==> src/rtl/ex_wb_ccr.sv <==
// ex_wb_ccr: execute/writeback boundary stage behind the 8-bit ALU.
//   Holds one writeback slot (result, destination, write enable) under a
//   valid/ready handshake, owns the condition code register {Z,N,C,V} with
//   per-opcode flag-update masks, and keeps a one-deep CCR shadow for
//   interrupt entry/return.
// Optional feature macro: OVF_TRAP_EN (overflow trap on ADD/SUB/INC/DEC).
// Ports:
//   clk, rst_n                  clock (rising edge), async active-low reset
//   in_valid / in_ready         ALU-side handshake (in_ready combinational)
//   opcode, ra, rd              instruction opcode, sub-op select, dest index
//   alu_out, alu_{c,z,n,v}      ALU result and flags
//   out_valid / out_ready       register-file-side handshake
//   out_result, out_rd,
//   out_wr_en                   registered writeback payload
//   flush                       squash the slot, block same-cycle accept
//   int_save, int_restore       CCR -> shadow, shadow -> CCR (both = swap)
//   ccr, ccr_c                  {Z,N,C,V} and carry-in back to the ALU
//   ovf_trap                    one-cycle overflow trap pulse (optional)
module ex_wb_ccr #(
  parameter int unsigned WIDTH = 8
) (
  input  logic             clk,
  input  logic             rst_n,
  input  logic             in_valid,
  output logic             in_ready,
  input  logic [3:0]       opcode,
  input  logic [1:0]       ra,
  input  logic [1:0]       rd,
  input  logic [WIDTH-1:0] alu_out,
  input  logic             alu_c,
  input  logic             alu_z,
  input  logic             alu_n,
  input  logic             alu_v,
  output logic             out_valid,
  input  logic             out_ready,
  output logic [WIDTH-1:0] out_result,
  output logic [1:0]       out_rd,
  output logic             out_wr_en,
  input  logic             flush,
  input  logic             int_save,
  input  logic             int_restore,
  output logic [3:0]       ccr,
  output logic             ccr_c,
  output logic             ovf_trap
);

  localparam int unsigned CCR_W = 4;

  localparam logic [3:0] OP_MOV = 4'b0001;
  localparam logic [3:0] OP_ADD = 4'b0010;
  localparam logic [3:0] OP_SUB = 4'b0011;
  localparam logic [3:0] OP_AND = 4'b0100;
  localparam logic [3:0] OP_OR  = 4'b0101;
  localparam logic [3:0] OP_ROT = 4'b0110;
  localparam logic [3:0] OP_UNA = 4'b1000;

  // Flag masks in CCR bit order {Z,N,C,V}
  localparam logic [CCR_W-1:0] M_ALL = 4'b1111;
  localparam logic [CCR_W-1:0] M_ZN  = 4'b1100;
  localparam logic [CCR_W-1:0] M_C   = 4'b0010;

  logic             out_valid_q, out_valid_d;
  logic [WIDTH-1:0] out_result_q, out_result_d;
  logic [1:0]       out_rd_q, out_rd_d;
  logic             out_wr_en_q, out_wr_en_d;
  logic [CCR_W-1:0] ccr_q, ccr_d;
  logic [CCR_W-1:0] shadow_q, shadow_d;

  logic             accept;
  logic             dec_wr;
  logic [CCR_W-1:0] dec_mask;
  logic             dec_setc;
  logic             dec_clrc;
  logic             dec_arith;
  logic             wr_eff;
  logic [CCR_W-1:0] flags_in;
  logic [CCR_W-1:0] ccr_upd;

  assign in_ready = !out_valid_q || out_ready;
  assign accept   = in_valid && in_ready && !flush;
  assign flags_in = {alu_z, alu_n, alu_c, alu_v};

  // Opcode decode: write enable, flag-update mask, explicit carry set/clear
  always_comb begin
    dec_wr    = 1'b0;
    dec_mask  = '0;
    dec_setc  = 1'b0;
    dec_clrc  = 1'b0;
    dec_arith = 1'b0;
    unique case (opcode)
      OP_MOV: dec_wr = 1'b1;
      OP_ADD, OP_SUB: begin
        dec_wr    = 1'b1;
        dec_mask  = M_ALL;
        dec_arith = 1'b1;
      end
      OP_AND, OP_OR: begin
        dec_wr   = 1'b1;
        dec_mask = M_ZN;
      end
      OP_ROT: begin
        unique case (ra)
          2'd0, 2'd1: begin
            dec_wr   = 1'b1;
            dec_mask = M_C;
          end
          2'd2:    dec_setc = 1'b1;
          default: dec_clrc = 1'b1;
        endcase
      end
      OP_UNA: begin
        dec_wr = 1'b1;
        if (ra[1]) begin
          dec_mask  = M_ALL;
          dec_arith = 1'b1;
        end else begin
          dec_mask = M_ZN;
        end
      end
      default: ;
    endcase
  end

`ifdef OVF_TRAP_EN
  logic trap_d, ovf_trap_q;

  // A signed overflow on an arithmetic op suppresses its writeback
  assign trap_d = accept && dec_arith && alu_v;
  assign wr_eff = dec_wr && !trap_d;

  always_ff @(posedge clk or negedge rst_n) begin
    if (!rst_n) ovf_trap_q <= 1'b0;
    else        ovf_trap_q <= trap_d;
  end

  assign ovf_trap = ovf_trap_q;
`else
  logic unused_arith;

  assign unused_arith = dec_arith;
  assign wr_eff       = dec_wr;
  assign ovf_trap     = 1'b0;
`endif

  // Masked flag merge; unmasked flags hold
  always_comb begin
    ccr_upd = (ccr_q & ~dec_mask) | (flags_in & dec_mask);
    if (dec_setc) ccr_upd[1] = 1'b1;
    if (dec_clrc) ccr_upd[1] = 1'b0;
  end

  // CCR/shadow next state: restore wins over any update, save sees pre-update CCR
  always_comb begin
    ccr_d    = ccr_q;
    shadow_d = shadow_q;
    if (accept)      ccr_d    = ccr_upd;
    if (int_restore) ccr_d    = shadow_q;
    if (int_save)    shadow_d = ccr_q;
  end

  // Writeback slot next state
  always_comb begin
    out_valid_d  = out_valid_q;
    out_result_d = out_result_q;
    out_rd_d     = out_rd_q;
    out_wr_en_d  = out_wr_en_q;
    if (flush) begin
      out_valid_d = 1'b0;
    end else if (accept) begin
      out_valid_d  = 1'b1;
      out_result_d = alu_out;
      out_rd_d     = rd;
      out_wr_en_d  = wr_eff;
    end else if (out_valid_q && out_ready) begin
      out_valid_d = 1'b0;
    end
  end

  always_ff @(posedge clk or negedge rst_n) begin
    if (!rst_n) begin
      out_valid_q  <= 1'b0;
      out_result_q <= WIDTH'(0);
      out_rd_q     <= 2'd0;
      out_wr_en_q  <= 1'b0;
      ccr_q        <= CCR_W'(0);
      shadow_q     <= CCR_W'(0);
    end else begin
      out_valid_q  <= out_valid_d;
      out_result_q <= out_result_d;
      out_rd_q     <= out_rd_d;
      out_wr_en_q  <= out_wr_en_d;
      ccr_q        <= ccr_d;
      shadow_q     <= shadow_d;
    end
  end

  assign out_valid  = out_valid_q;
  assign out_result = out_result_q;
  assign out_rd     = out_rd_q;
  assign out_wr_en  = out_wr_en_q;
  assign ccr        = ccr_q;
  assign ccr_c      = ccr_q[1];

endmodule

==> config.mk <==
export PLATFORM = ihp-sg13g2
export DESIGN_NAME = ex_wb_ccr
export DESIGN_NICKNAME = d
export VERILOG_FILES = /design/src/rtl/ex_wb_ccr.sv
export SDC_FILE = /design/constraint.sdc
export NUM_CORES = 1
export LEC_CHECK = 0
export ABC_AREA = 1
export BUFFER_PORTS_ARGS = -buffer_cell sg13g2_buf_4
export CAP_MARGIN = 30
export CORE_AREA = 20 20 83 86
export DETAILED_ROUTE_END_ITERATION = 10
export DIE_AREA = 0 0 103 106
export GPL_TIMING_DRIVEN = 0
export PLACE_DENSITY = 0.76
export SETUP_SLACK_MARGIN = 0.2
export SLEW_MARGIN = 15
export SYNTH_ARGS = -nofsm -noshare
export SYNTH_HDL_FRONTEND = slang
export SYNTH_SLANG_ARGS = --single-unit
==> constraint.sdc <==
create_clock -name clk -period 1 [get_ports clk]
set_input_delay 0.2 -clock clk [delete_from_list [all_inputs] [get_ports clk]]
set_output_delay 0.2 -clock clk [all_outputs]
set_load 0.02 [all_outputs]
==> impl_metrics.py, run 1 <==
metrics = {
    "run_status": {
        "outcome": "completed",
    },
    "clock_network": {
        "clock_latency_ns": 0.18,
        "cts_tree": "done",
        "htreeDepth": 2,
        "cts.path.max_buffers": 2,
        "cts_hold_buf": 0,
        "cts_made_buffers": 5,
        "clkSinkCount": 20,
        "path_clk_slew_ns": 0.06,
        "cts_root_buf": "buf_2",
    },
    "timing": {
        "worst_slew_pin_slew_ns": 0.229,
        "fmaxAchievable_mhz": 1150,
        "period_minus_slack_ns": 0.869,
        "finalHoldViolations": 0,
        "timing.final.crit_share": 0.869,
        "drv_slew": 0,
        "drv_fanout": 0,
        "rsz0062_at_grt": "yes",
        "setup_viol": 0,
        "fin_skew_ns": 0.00943,
        "max_slew_margin": 0.909,
    },
    "synth": {
        "synthFlopType": "dfrbpq_1",
        "synth_fp_nets": 124,
        "synth_top_cells_by_area": "dfrbpq_1 (56%), mux2_1 (11%), nand2_1 (6.6%)",
        "seq_area_frac_synth": 0.558,
        "netlist_instances": 97,
        "synth_warnings": 1,
        "synth_top_cells_by_count": "dfrbpq_1 (20), nand2_1 (16), mux2_1 (11)",
        "yosysMostFrequentCell": "dfrbpq_1",
        "yosysTopAreaCell": "dfrbpq_1",
        "ys_ff_latch": 20,
        "synth_top_area_frac": 0.558,
        "syn_area_um2": 1760,
        "ys_types": 23,
        "synth_area_per_cell_um2": 18.1,
    },
    "routing": {
        "drc": 0,
        "totalWireLength_um": 3970,
        "wl_metal3_um": 1660,
        "drtAntennaViolNets": 0,
        "wl_metal4_um": 5,
        "wl_metal2_um": 2310,
        "drt-pass1-iter-count": 4,
        "vias": 831,
        "drt_iter0_drc": 22,
        "wl_per_cell_um": 25.0,
        "viasPerCell": 5.23,
    },
    "grt": {
        "grt_pass1_vias": 923,
        "grt_max_degree": 9,
        "grt_pass1_wl_um": 6300,
        "antenna_found_initial": 0,
        "grt_usage": 0.0545,
        "grt_overflow": 0,
    },
    "power": {
        "p_total_mw": 2.04,
        "ir_drop_mv": 8.37,
        "cellLeakagePower_nw": 94.3,
        "power_density_nw_per_um2": 778,
    },
    "layout": {
        "num_antenna_cells": 0,
        "fill_cells": 182,
        "finalInstanceArea_um2": 2620,
        "final_nets": 185,
        "areaGrowthSynthToFinish_pct": 49.0,
        "drive_above_1_share": 0.428,
    },
    "critical_path": {
        "slowest_delay_ns": 0.19,
        "slowest_stage": "dfrbpq_2",
        "critPathArrivalTime_ns": 0.93,
        "cp.required_ns": 1.06,
        "worstPathMaxFanout": 8,
        "reg2reg_slack_ns": 0.13,
        "worstSetupPathType": "flop to flop",
        "start_kind": "flop",
        "crit_path_end_kind": "flop",
        "crit_chain": "nor2b_2 > nor3_2 > buf_2 > buf_8 > buf_16 > mux2_1",
    },
    "floorplanning": {
        "n_tap_cell": 0,
        "start_util": 0.465,
        "die_w_um": 103,
        "io_pins": 46,
        "core_area_um2": 3770,
        "rows": 16,
        "die_height_um": 106,
        "dieArea_um2": 10900,
    },
    "placement": {
        "hpwl_um": 3300,
        "place_congestion": 0.539,
        "port_buffers": 44,
        "place_area_um2": 2430,
    },
    "run": {
        "drv_cap": 0,
    },
    "hold_path": {
        "hold_path_class": "input pin to flop",
    },
}
[power breakdown]
group | internal, mW | total [mW] | switching, mW
sequential | 1.24 | 1.28 | 0.0490
clock | 0.133 | 0.297 | 0.164
combinational | 0.258 | 0.453 | 0.195
[through the flow]
| stage | hold WS (ns) | std cells | setup WS, ns | utilization | TNS, ns |
|---|---|---|---|---|---|
| 6_report | 0.156 | 159 | 0.131 | 0.693 | 0 |
| 5_1_grt | 0.134 | 159 | 0.0976 | 0.693 | 0 |
| 4_1_cts | 0.144 | 157 | 0.134 | 0.688 | 0 |
| 3_5_place_dp | 0.285 | 145 | -0.237 | 0.645 | -1.86 |
| 3_3_place_gp | 0.284 | 141 | 0.0128 | 0.637 | 0 |
| 2_1_floorplan | 0.253 | 97 | 0.118 | - | 0 |
[registers in the layout (all words and copies together), names as in the netlist]
register    count
ccr             4
out_result      8
out_rd          2
out_valid       1
out_wr_en       1
shadow_q        4
[placed cells by master, fill, tap and decap left out, drive strengths merged]
cell / n
a21o: 1
a21oi: 5
a22oi: 1
buf: 65
dfrbpq: 20
inv: 10
mux2: 11
nand2: 17
nand2b: 1
nand3: 4
nand3b: 1
nand4: 1
nor2: 6
nor2b: 3
nor3: 6
o21ai: 6
tielo: 1
[worst paths after layout]
| check | cells after the start | from | end |
|---|---|---|---|
| setup / recovery | 6 | out_valid$_DFFE_PN0P_ | out_result[4]$_DFFE_PN0P_ |
| hold / removal | 2 | flush | out_valid$_DFFE_PN0P_ |
| setup reg to reg | 6 | out_valid$_DFFE_PN0P_ | out_result[4]$_DFFE_PN0P_ |
| hold reg to reg | 2 | shadow_q[0]$_DFFE_PN0P_ | ccr[0]$_DFFE_PN0P_ |
| max in group asynchronous | 2 | rst_n | ccr[2]$_DFFE_PN0P_ |
| min in group asynchronous | 2 | rst_n | out_result[7]$_DFFE_PN0P_ |
[what timing repair did]
item,4_1_cts,5_1_grt
hold endpoints to repair,0,0
setup buffers,4,2
endpoints found under the setup margin,16,16
gates resized for setup,9,2
pin swaps,3,1
[critical path: cells and delay by family (launching register included)]
kind | cells | cell delay (ns)
buffers and inverters | 3 | 0.25
AND/OR/NAND/NOR | 2 | 0.17
multiplexers | 1 | 0.15
flip-flops | 1 | 0.19
[per-layer routing]
metal	vias to the layer above	part of all wire	GRT usage
Metal5	-	0	0
Metal4	0	0.0013	0
Metal3	4	0.42	0.0816
Metal2	370	0.58	0.146
Metal1	457	-	-
[cells by family (layout without fill, tap and decap cells)]
kind of cell,Yosys count,count (layout),share of synthesized area
flip-flops,20,20,0.558
buffers and inverters,13,75,0.0548
AO/OA/AOI/OAI,13,13,0.0713
other,1,1,0.00413
multiplexers,11,11,0.114
AND/OR/NAND/NOR,39,39,0.198
[final cells by class]
type,instances,area [µm²],area share
inverter,10,61.7,0.0236
multi-input combinational,63,684,0.261
clock buffer,8,67.1,0.0257
tie,1,7.26,0.00277
buffer,3,38.1,0.0146
sequential,20,983,0.376
timing repair buffer,54,775,0.296
No activity file was read; power rests on OpenSTA's default activity.
==> run 2: changes to the inputs <==
==> constraint.sdc (replaced) <==
create_clock -name clk -period 1.1 [get_ports clk]
set_input_delay 0.22 -clock clk [delete_from_list [all_inputs] [get_ports clk]]
set_output_delay 0.22 -clock clk [all_outputs]
set_load 0.02 [all_outputs]
==> run 2 against run 1 <==
Die area is the same; register-to-register slack improved by 0.09 ns; global-route usage is 0.74 points lower; sequential cell count did not move; non-clock buffer count decreased by 2; total power decreased by 12%; via count shrank 5.3%; utilization fell by 2.5 points; clock power shrank 22%; worst setup slack improved by 0.085 ns; design area down 3.7%; largest power group unchanged.
==> impl_metrics.py, run 2 (synthesis gave the netlist of run 1 again) <==
metrics = {
    "routing": {
        "drtAntennaViolNets": 0,
        "viasPerCell": 5.11,
        "drc": 0,
        "drt-pass1-iter-count": 3,
        "wl_per_cell_um": 22.7,
        "vias": 787,
        "drt_iter0_drc": 15,
        "totalWireLength_um": 3500,
    },
    "floorplanning": {
        "start_util": 0.465,
        "rows": 16,
        "io_pins": 46,
        "dieArea_um2": 10900,
        "die_w_um": 103,
        "core_area_um2": 3770,
        "n_tap_cell": 0,
        "die_height_um": 106,
    },
    "grt": {
        "grt_pass1_vias": 859,
        "grt_overflow": 0,
        "grt_max_degree": 9,
        "antenna_found_initial": 0,
        "grt_pass1_wl_um": 5550,
        "grt_usage": 0.0471,
    },
    "layout": {
        "areaGrowthSynthToFinish_pct": 43.5,
        "final_common_cell": "buf_4",
        "final_cell_mix": "buf_4 (44), dfrbpq_1 (20), nand2_1 (15)",
        "largest_register_ff_count": 8,
        "num_antenna_cells": 0,
        "drive_above_1_share": 0.403,
        "instances_no_fill": 154,
        "final_util": 0.668,
        "final_nets": 183,
    },
    "timing": {
        "fmaxAchievable_mhz": 1130,
        "rsz0062_at_grt": "yes",
        "worst_slew_pin_slew_ns": 0.222,
        "drv_fanout": 0,
        "period_minus_slack_ns": 0.883,
        "timing.final.crit_share": 0.803,
        "drv_slew": 0,
        "finalHoldViolations": 0,
        "fin_skew_ns": 0.00461,
        "setup_viol": 0,
        "fin_tns_setup_ns": 0,
        "max_slew_margin": 0.912,
    },
    "clock_network": {
        "cts_made_buffers": 5,
        "clkSinkCount": 20,
        "cts_root_buf": "buf_2",
        "cts.path.max_buffers": 2,
        "clock_latency_ns": 0.18,
        "htreeDepth": 2,
        "cts_tree": "done",
        "path_clk_slew_ns": 0.05,
    },
    "critical_path": {
        "slowest_stage": "dfrbpq_1",
        "worstSetupPathType": "flop to flop",
        "critPathArrivalTime_ns": 0.93,
        "slowest_delay_ns": 0.19,
        "start_kind": "flop",
        "worstPathMaxFanout": 5,
        "cp.required_ns": 1.14,
        "crit_chain": "nor2b_2 > nor3_2 > buf_2 > a21o_2 > nand2_2 > o21ai_1",
        "crit_path_end_kind": "flop",
        "cp_num_buf_inv": 1,
        "cp_top_family": "simple AND/OR/NAND/NOR gates",
    },
    "placement": {
        "hpwl_um": 2980,
        "place_congestion": 0.555,
        "dp.cells": 145,
        "port_buffers": 44,
    },
    "run": {
        "drv_cap": 0,
    },
    "power": {
        "ir_drop_mv": 3.91,
        "cellLeakagePower_nw": 98.1,
        "p_total_mw": 1.79,
        "power_density_nw_per_um2": 710,
    },
    "hold_path": {
        "hold_path_class": "input pin to flop",
    },
    "run_status": {
        "outcome": "completed",
    },
}
## run 2: area by class of cell
class	instances	area, µm²
inverter	10	58.1
tie	1	7.26
sequential	20	980
buffer	3	38.1
fill	191	1250
multi-input combinational	63	677
timing repair buffer	52	715
clock buffer	5	45.4
## run 2: final timing paths
kind | cells after the start | startpoint | slack (ns) | end
max | 6 | out_valid$_DFFE_PN0P_ | 0.22 | ccr[2]$_DFFE_PN0P_
min | 2 | flush | 0.17 | out_valid$_DFFE_PN0P_
max reg2reg | 6 | out_valid$_DFFE_PN0P_ | 0.22 | ccr[2]$_DFFE_PN0P_
min reg2reg | 2 | shadow_q[0]$_DFFE_PN0P_ | 0.29 | ccr[0]$_DFFE_PN0P_
max in group asynchronous | 3 | rst_n | 0.41 | out_result[7]$_DFFE_PN0P_
min in group asynchronous | 2 | rst_n | 0.40 | out_result[6]$_DFFE_PN0P_
## run 2: timing repair
item,CTS,global route
pin swaps,2,3
resized for setup,5,0
cloned,0,0
endpoints found under the setup margin,10,4
hold buffers,0,0
setup buffers,3,1
## run 2: routing by layer
| metal | vias up | wire length [µm] | track usage |
|---|---|---|---|
| Metal2 | 333 | 1950 | 0.120 |
| Metal5 | - | 0 | 0 |
| Metal1 | 452 | - | - |
| Metal4 | 0 | 5 | 0 |
| Metal3 | 2 | 1540 | 0.0750 |
## run 2: stage by stage
step / setup slack, ns / instance area [µm²] / hold slack (ns)
after floorplan: 0.210 / 1760 / 0.265
after global placement: 0.0929 / 2400 / 0.280
after detailed placement: -0.152 / 2420 / 0.284
after CTS: 0.190 / 2510 / 0.166
after global routing: 0.163 / 2520 / 0.161
final: 0.217 / 2520 / 0.172
## run 2: where the power goes
| group | total, mW | switching [mW] | internal [mW] |
|---|---|---|---|
| logic | 0.392 | 0.169 | 0.222 |
| clock network | 0.233 | 0.143 | 0.0906 |
| registers | 1.16 | 0.0418 | 1.12 |
| total | 1.79 | 0.354 | 1.43 |
==> run 3: changes to the inputs <==
==> constraint.sdc (replaced) <==
create_clock -name clk -period 0.9 [get_ports clk]
set_input_delay 0.18 -clock clk [delete_from_list [all_inputs] [get_ports clk]]
set_output_delay 0.18 -clock clk [all_outputs]
set_load 0.02 [all_outputs]
==> run 3 against run 2 <==
Total power up 37%; final cell count up 10%; first-iteration DRC count rose to 4.3 times the previous value; largest cell class is now buffers; highest routed layer unchanged.
==> impl_metrics.py, run 3 (synthesis gave the netlist of run 1 again) <==
metrics = {
    "timing": {
        "worst_slew_pin_slew_ns": 0.234,
        "period_minus_slack_ns": 0.898,
        "fin_tns_setup_ns": 0,
        "fmaxAchievable_mhz": 1110,
        "fin_skew_ns": 0.00817,
        "timing.final.crit_share": 0.998,
        "drv_fanout": 0,
        "drv_slew": 0,
        "setup_viol": 0,
        "rsz0062_at_grt": "yes",
        "hold_ws_ns": 0.113,
        "max_slew_margin": 0.907,
        "finalHoldViolations": 0,
    },
    "layout": {
        "areaGrowthSynthToFinish_pct": 61.6,
        "drive_above_1_share": 0.453,
        "num_antenna_cells": 0,
        "finalInstanceArea_um2": 2840,
        "final_util": 0.752,
        "fill_cells": 150,
        "largest_register_ff_count": 8,
        "final_common_cell": "buf_4",
        "final_cell_mix": "buf_4 (31), buf_1 (23), buf_8 (16)",
        "final_nets": 196,
    },
    "routing": {
        "wl_metal3_um": 1970,
        "vias": 910,
        "wl_metal2_um": 2260,
        "drt_iter0_drc": 65,
        "drt-pass1-iter-count": 4,
        "wl_metal4_um": 47,
        "wl_per_cell_um": 25.1,
        "viasPerCell": 5.35,
        "top_layer": "Metal4",
        "totalWireLength_um": 4270,
        "drc": 0,
        "drtAntennaViolNets": 0,
    },
    "critical_path": {
        "crit_path_end_kind": "flop",
        "worstSetupPathType": "flop to flop",
        "start_kind": "flop",
        "reg2reg_depth": 5,
        "crit_start": "out_valid$_DFFE_PN0P_",
        "r2r_start": "out_valid$_DFFE_PN0P_",
        "r2r_end": "out_rd[1]$_DFFE_PN0P_",
        "reg2reg_slack_ns": 0.002,
        "cp.required_ns": 0.98,
        "worstPathMaxFanout": 8,
        "critPathArrivalTime_ns": 0.98,
        "crit_path_end": "out_rd[1]$_DFFE_PN0P_",
    },
    "floorplanning": {
        "rows": 16,
        "io_pins": 46,
        "die_w_um": 103,
        "core_area_um2": 3770,
        "die_height_um": 106,
        "dieArea_um2": 10900,
        "start_util": 0.465,
        "n_tap_cell": 0,
    },
    "grt": {
        "grt_usage": 0.0486,
        "grt_pass1_vias": 874,
        "antenna_found_initial": 0,
        "grt_max_degree": 9,
        "grt_pass1_wl_um": 5600,
        "grt_overflow": 0,
    },
    "clock_network": {
        "cts_tree": "done",
        "cts_made_buffers": 5,
        "cts_hold_buf": 0,
        "cts.path.max_buffers": 2,
        "htreeDepth": 2,
        "path_clk_slew_ns": 0.07,
        "clkSinkCount": 20,
        "cts_root_buf": "buf_2",
        "clock_latency_ns": 0.20,
    },
    "power": {
        "cellLeakagePower_nw": 91.3,
        "p_total_mw": 2.45,
        "power_density_nw_per_um2": 864,
        "ir_drop_mv": 5.83,
    },
    "run_status": {
        "outcome": "completed",
    },
    "hold_path": {
        "hold_path_class": "input pin to flop",
    },
    "placement": {
        "hpwl_um": 3020,
        "port_buffers": 44,
        "place_area_um2": 2430,
        "place_congestion": 0.528,
    },
    "run": {
        "drv_cap": 0,
    },
}
## run 3: cell count changes in the layout (fill, tap and decap cells not counted)
cell | before | now
buf_1 | 8 | 23
buf_8 | 2 | 16
buf_4 | 44 | 31
dfrbpq_1 | 20 | 8
dfrbpq_2 | 0 | 12
buf_16 | 0 | 1
buf_2 | 6 | 5
inv_1 | 8 | 7
inv_4 | 0 | 1
nand2_1 | 15 | 14
nand2_2 | 2 | 3
## run 3: routing by layer
metal / global-route usage / vias to the layer above
Metal1: - / 478
Metal2: 0.114 / 423
Metal3: 0.0843 / 9
Metal4: 0 / 0
Metal5: 0 / -
## run 3: worst min-delay path by stage
| stage | startpoint | end | depth (start not counted) | slack (ns) |
|---|---|---|---|---|
| after floorplan | flush | out_valid$_DFFE_PN0P_ | 1 | 0.23 |
| after global placement | shadow_q[0]$_DFFE_PN0P_ | ccr[0]$_DFFE_PN0P_ | 2 | 0.28 |
| after detailed placement | out_wr_en$_DFFE_PN0P_ | out_wr_en$_DFFE_PN0P_ | 2 | 0.29 |
| after CTS | flush | out_valid$_DFFE_PN0P_ | 2 | 0.10 |
| after global routing | flush | out_valid$_DFFE_PN0P_ | 2 | 0.10 |
| final | flush | out_valid$_DFFE_PN0P_ | 2 | 0.11 |
## run 3: area by class of cell
class	instances	area, µm²	share of cell area
inverters	10	63.5	0.0224
clock buffers	8	67.1	0.0237
tie cells	1	7.26	0.00256
flip-flops and latches	20	1000	0.353
repair buffers	65	980	0.345
multi-input cells	63	680	0.240
plain buffers	3	38.1	0.0134
## run 3: where the power goes
part / internal, mW / switching [mW]
clock network: 0.148 / 0.201
registers: 1.39 / 0.0731
logic: 0.400 / 0.239
## run 3: repair_timing
action | CTS | global route
gates resized for setup | 12 | 22
setup endpoints to repair | 21 | 33
setup buffers | 4 | 13
cloned | 0 | 0
pin swaps | 2 | 0
## run 3: stage by stage
step	std cells	setup slack (ns)
floorplan	97	0.0182
global placement	141	-0.0859
detailed placement	145	-0.341
CTS	157	0.00865
global route	170	-0.0326
finish	170	0.00167
## run 3: worst max-delay path, cell delays in order (launching register included)
cell and delay [ns]:
dfrbpq_2 0.19, nor2b_2 0.09, nor3_2 0.15, buf_8 0.13, buf_16 0.07, mux2_1 0.17
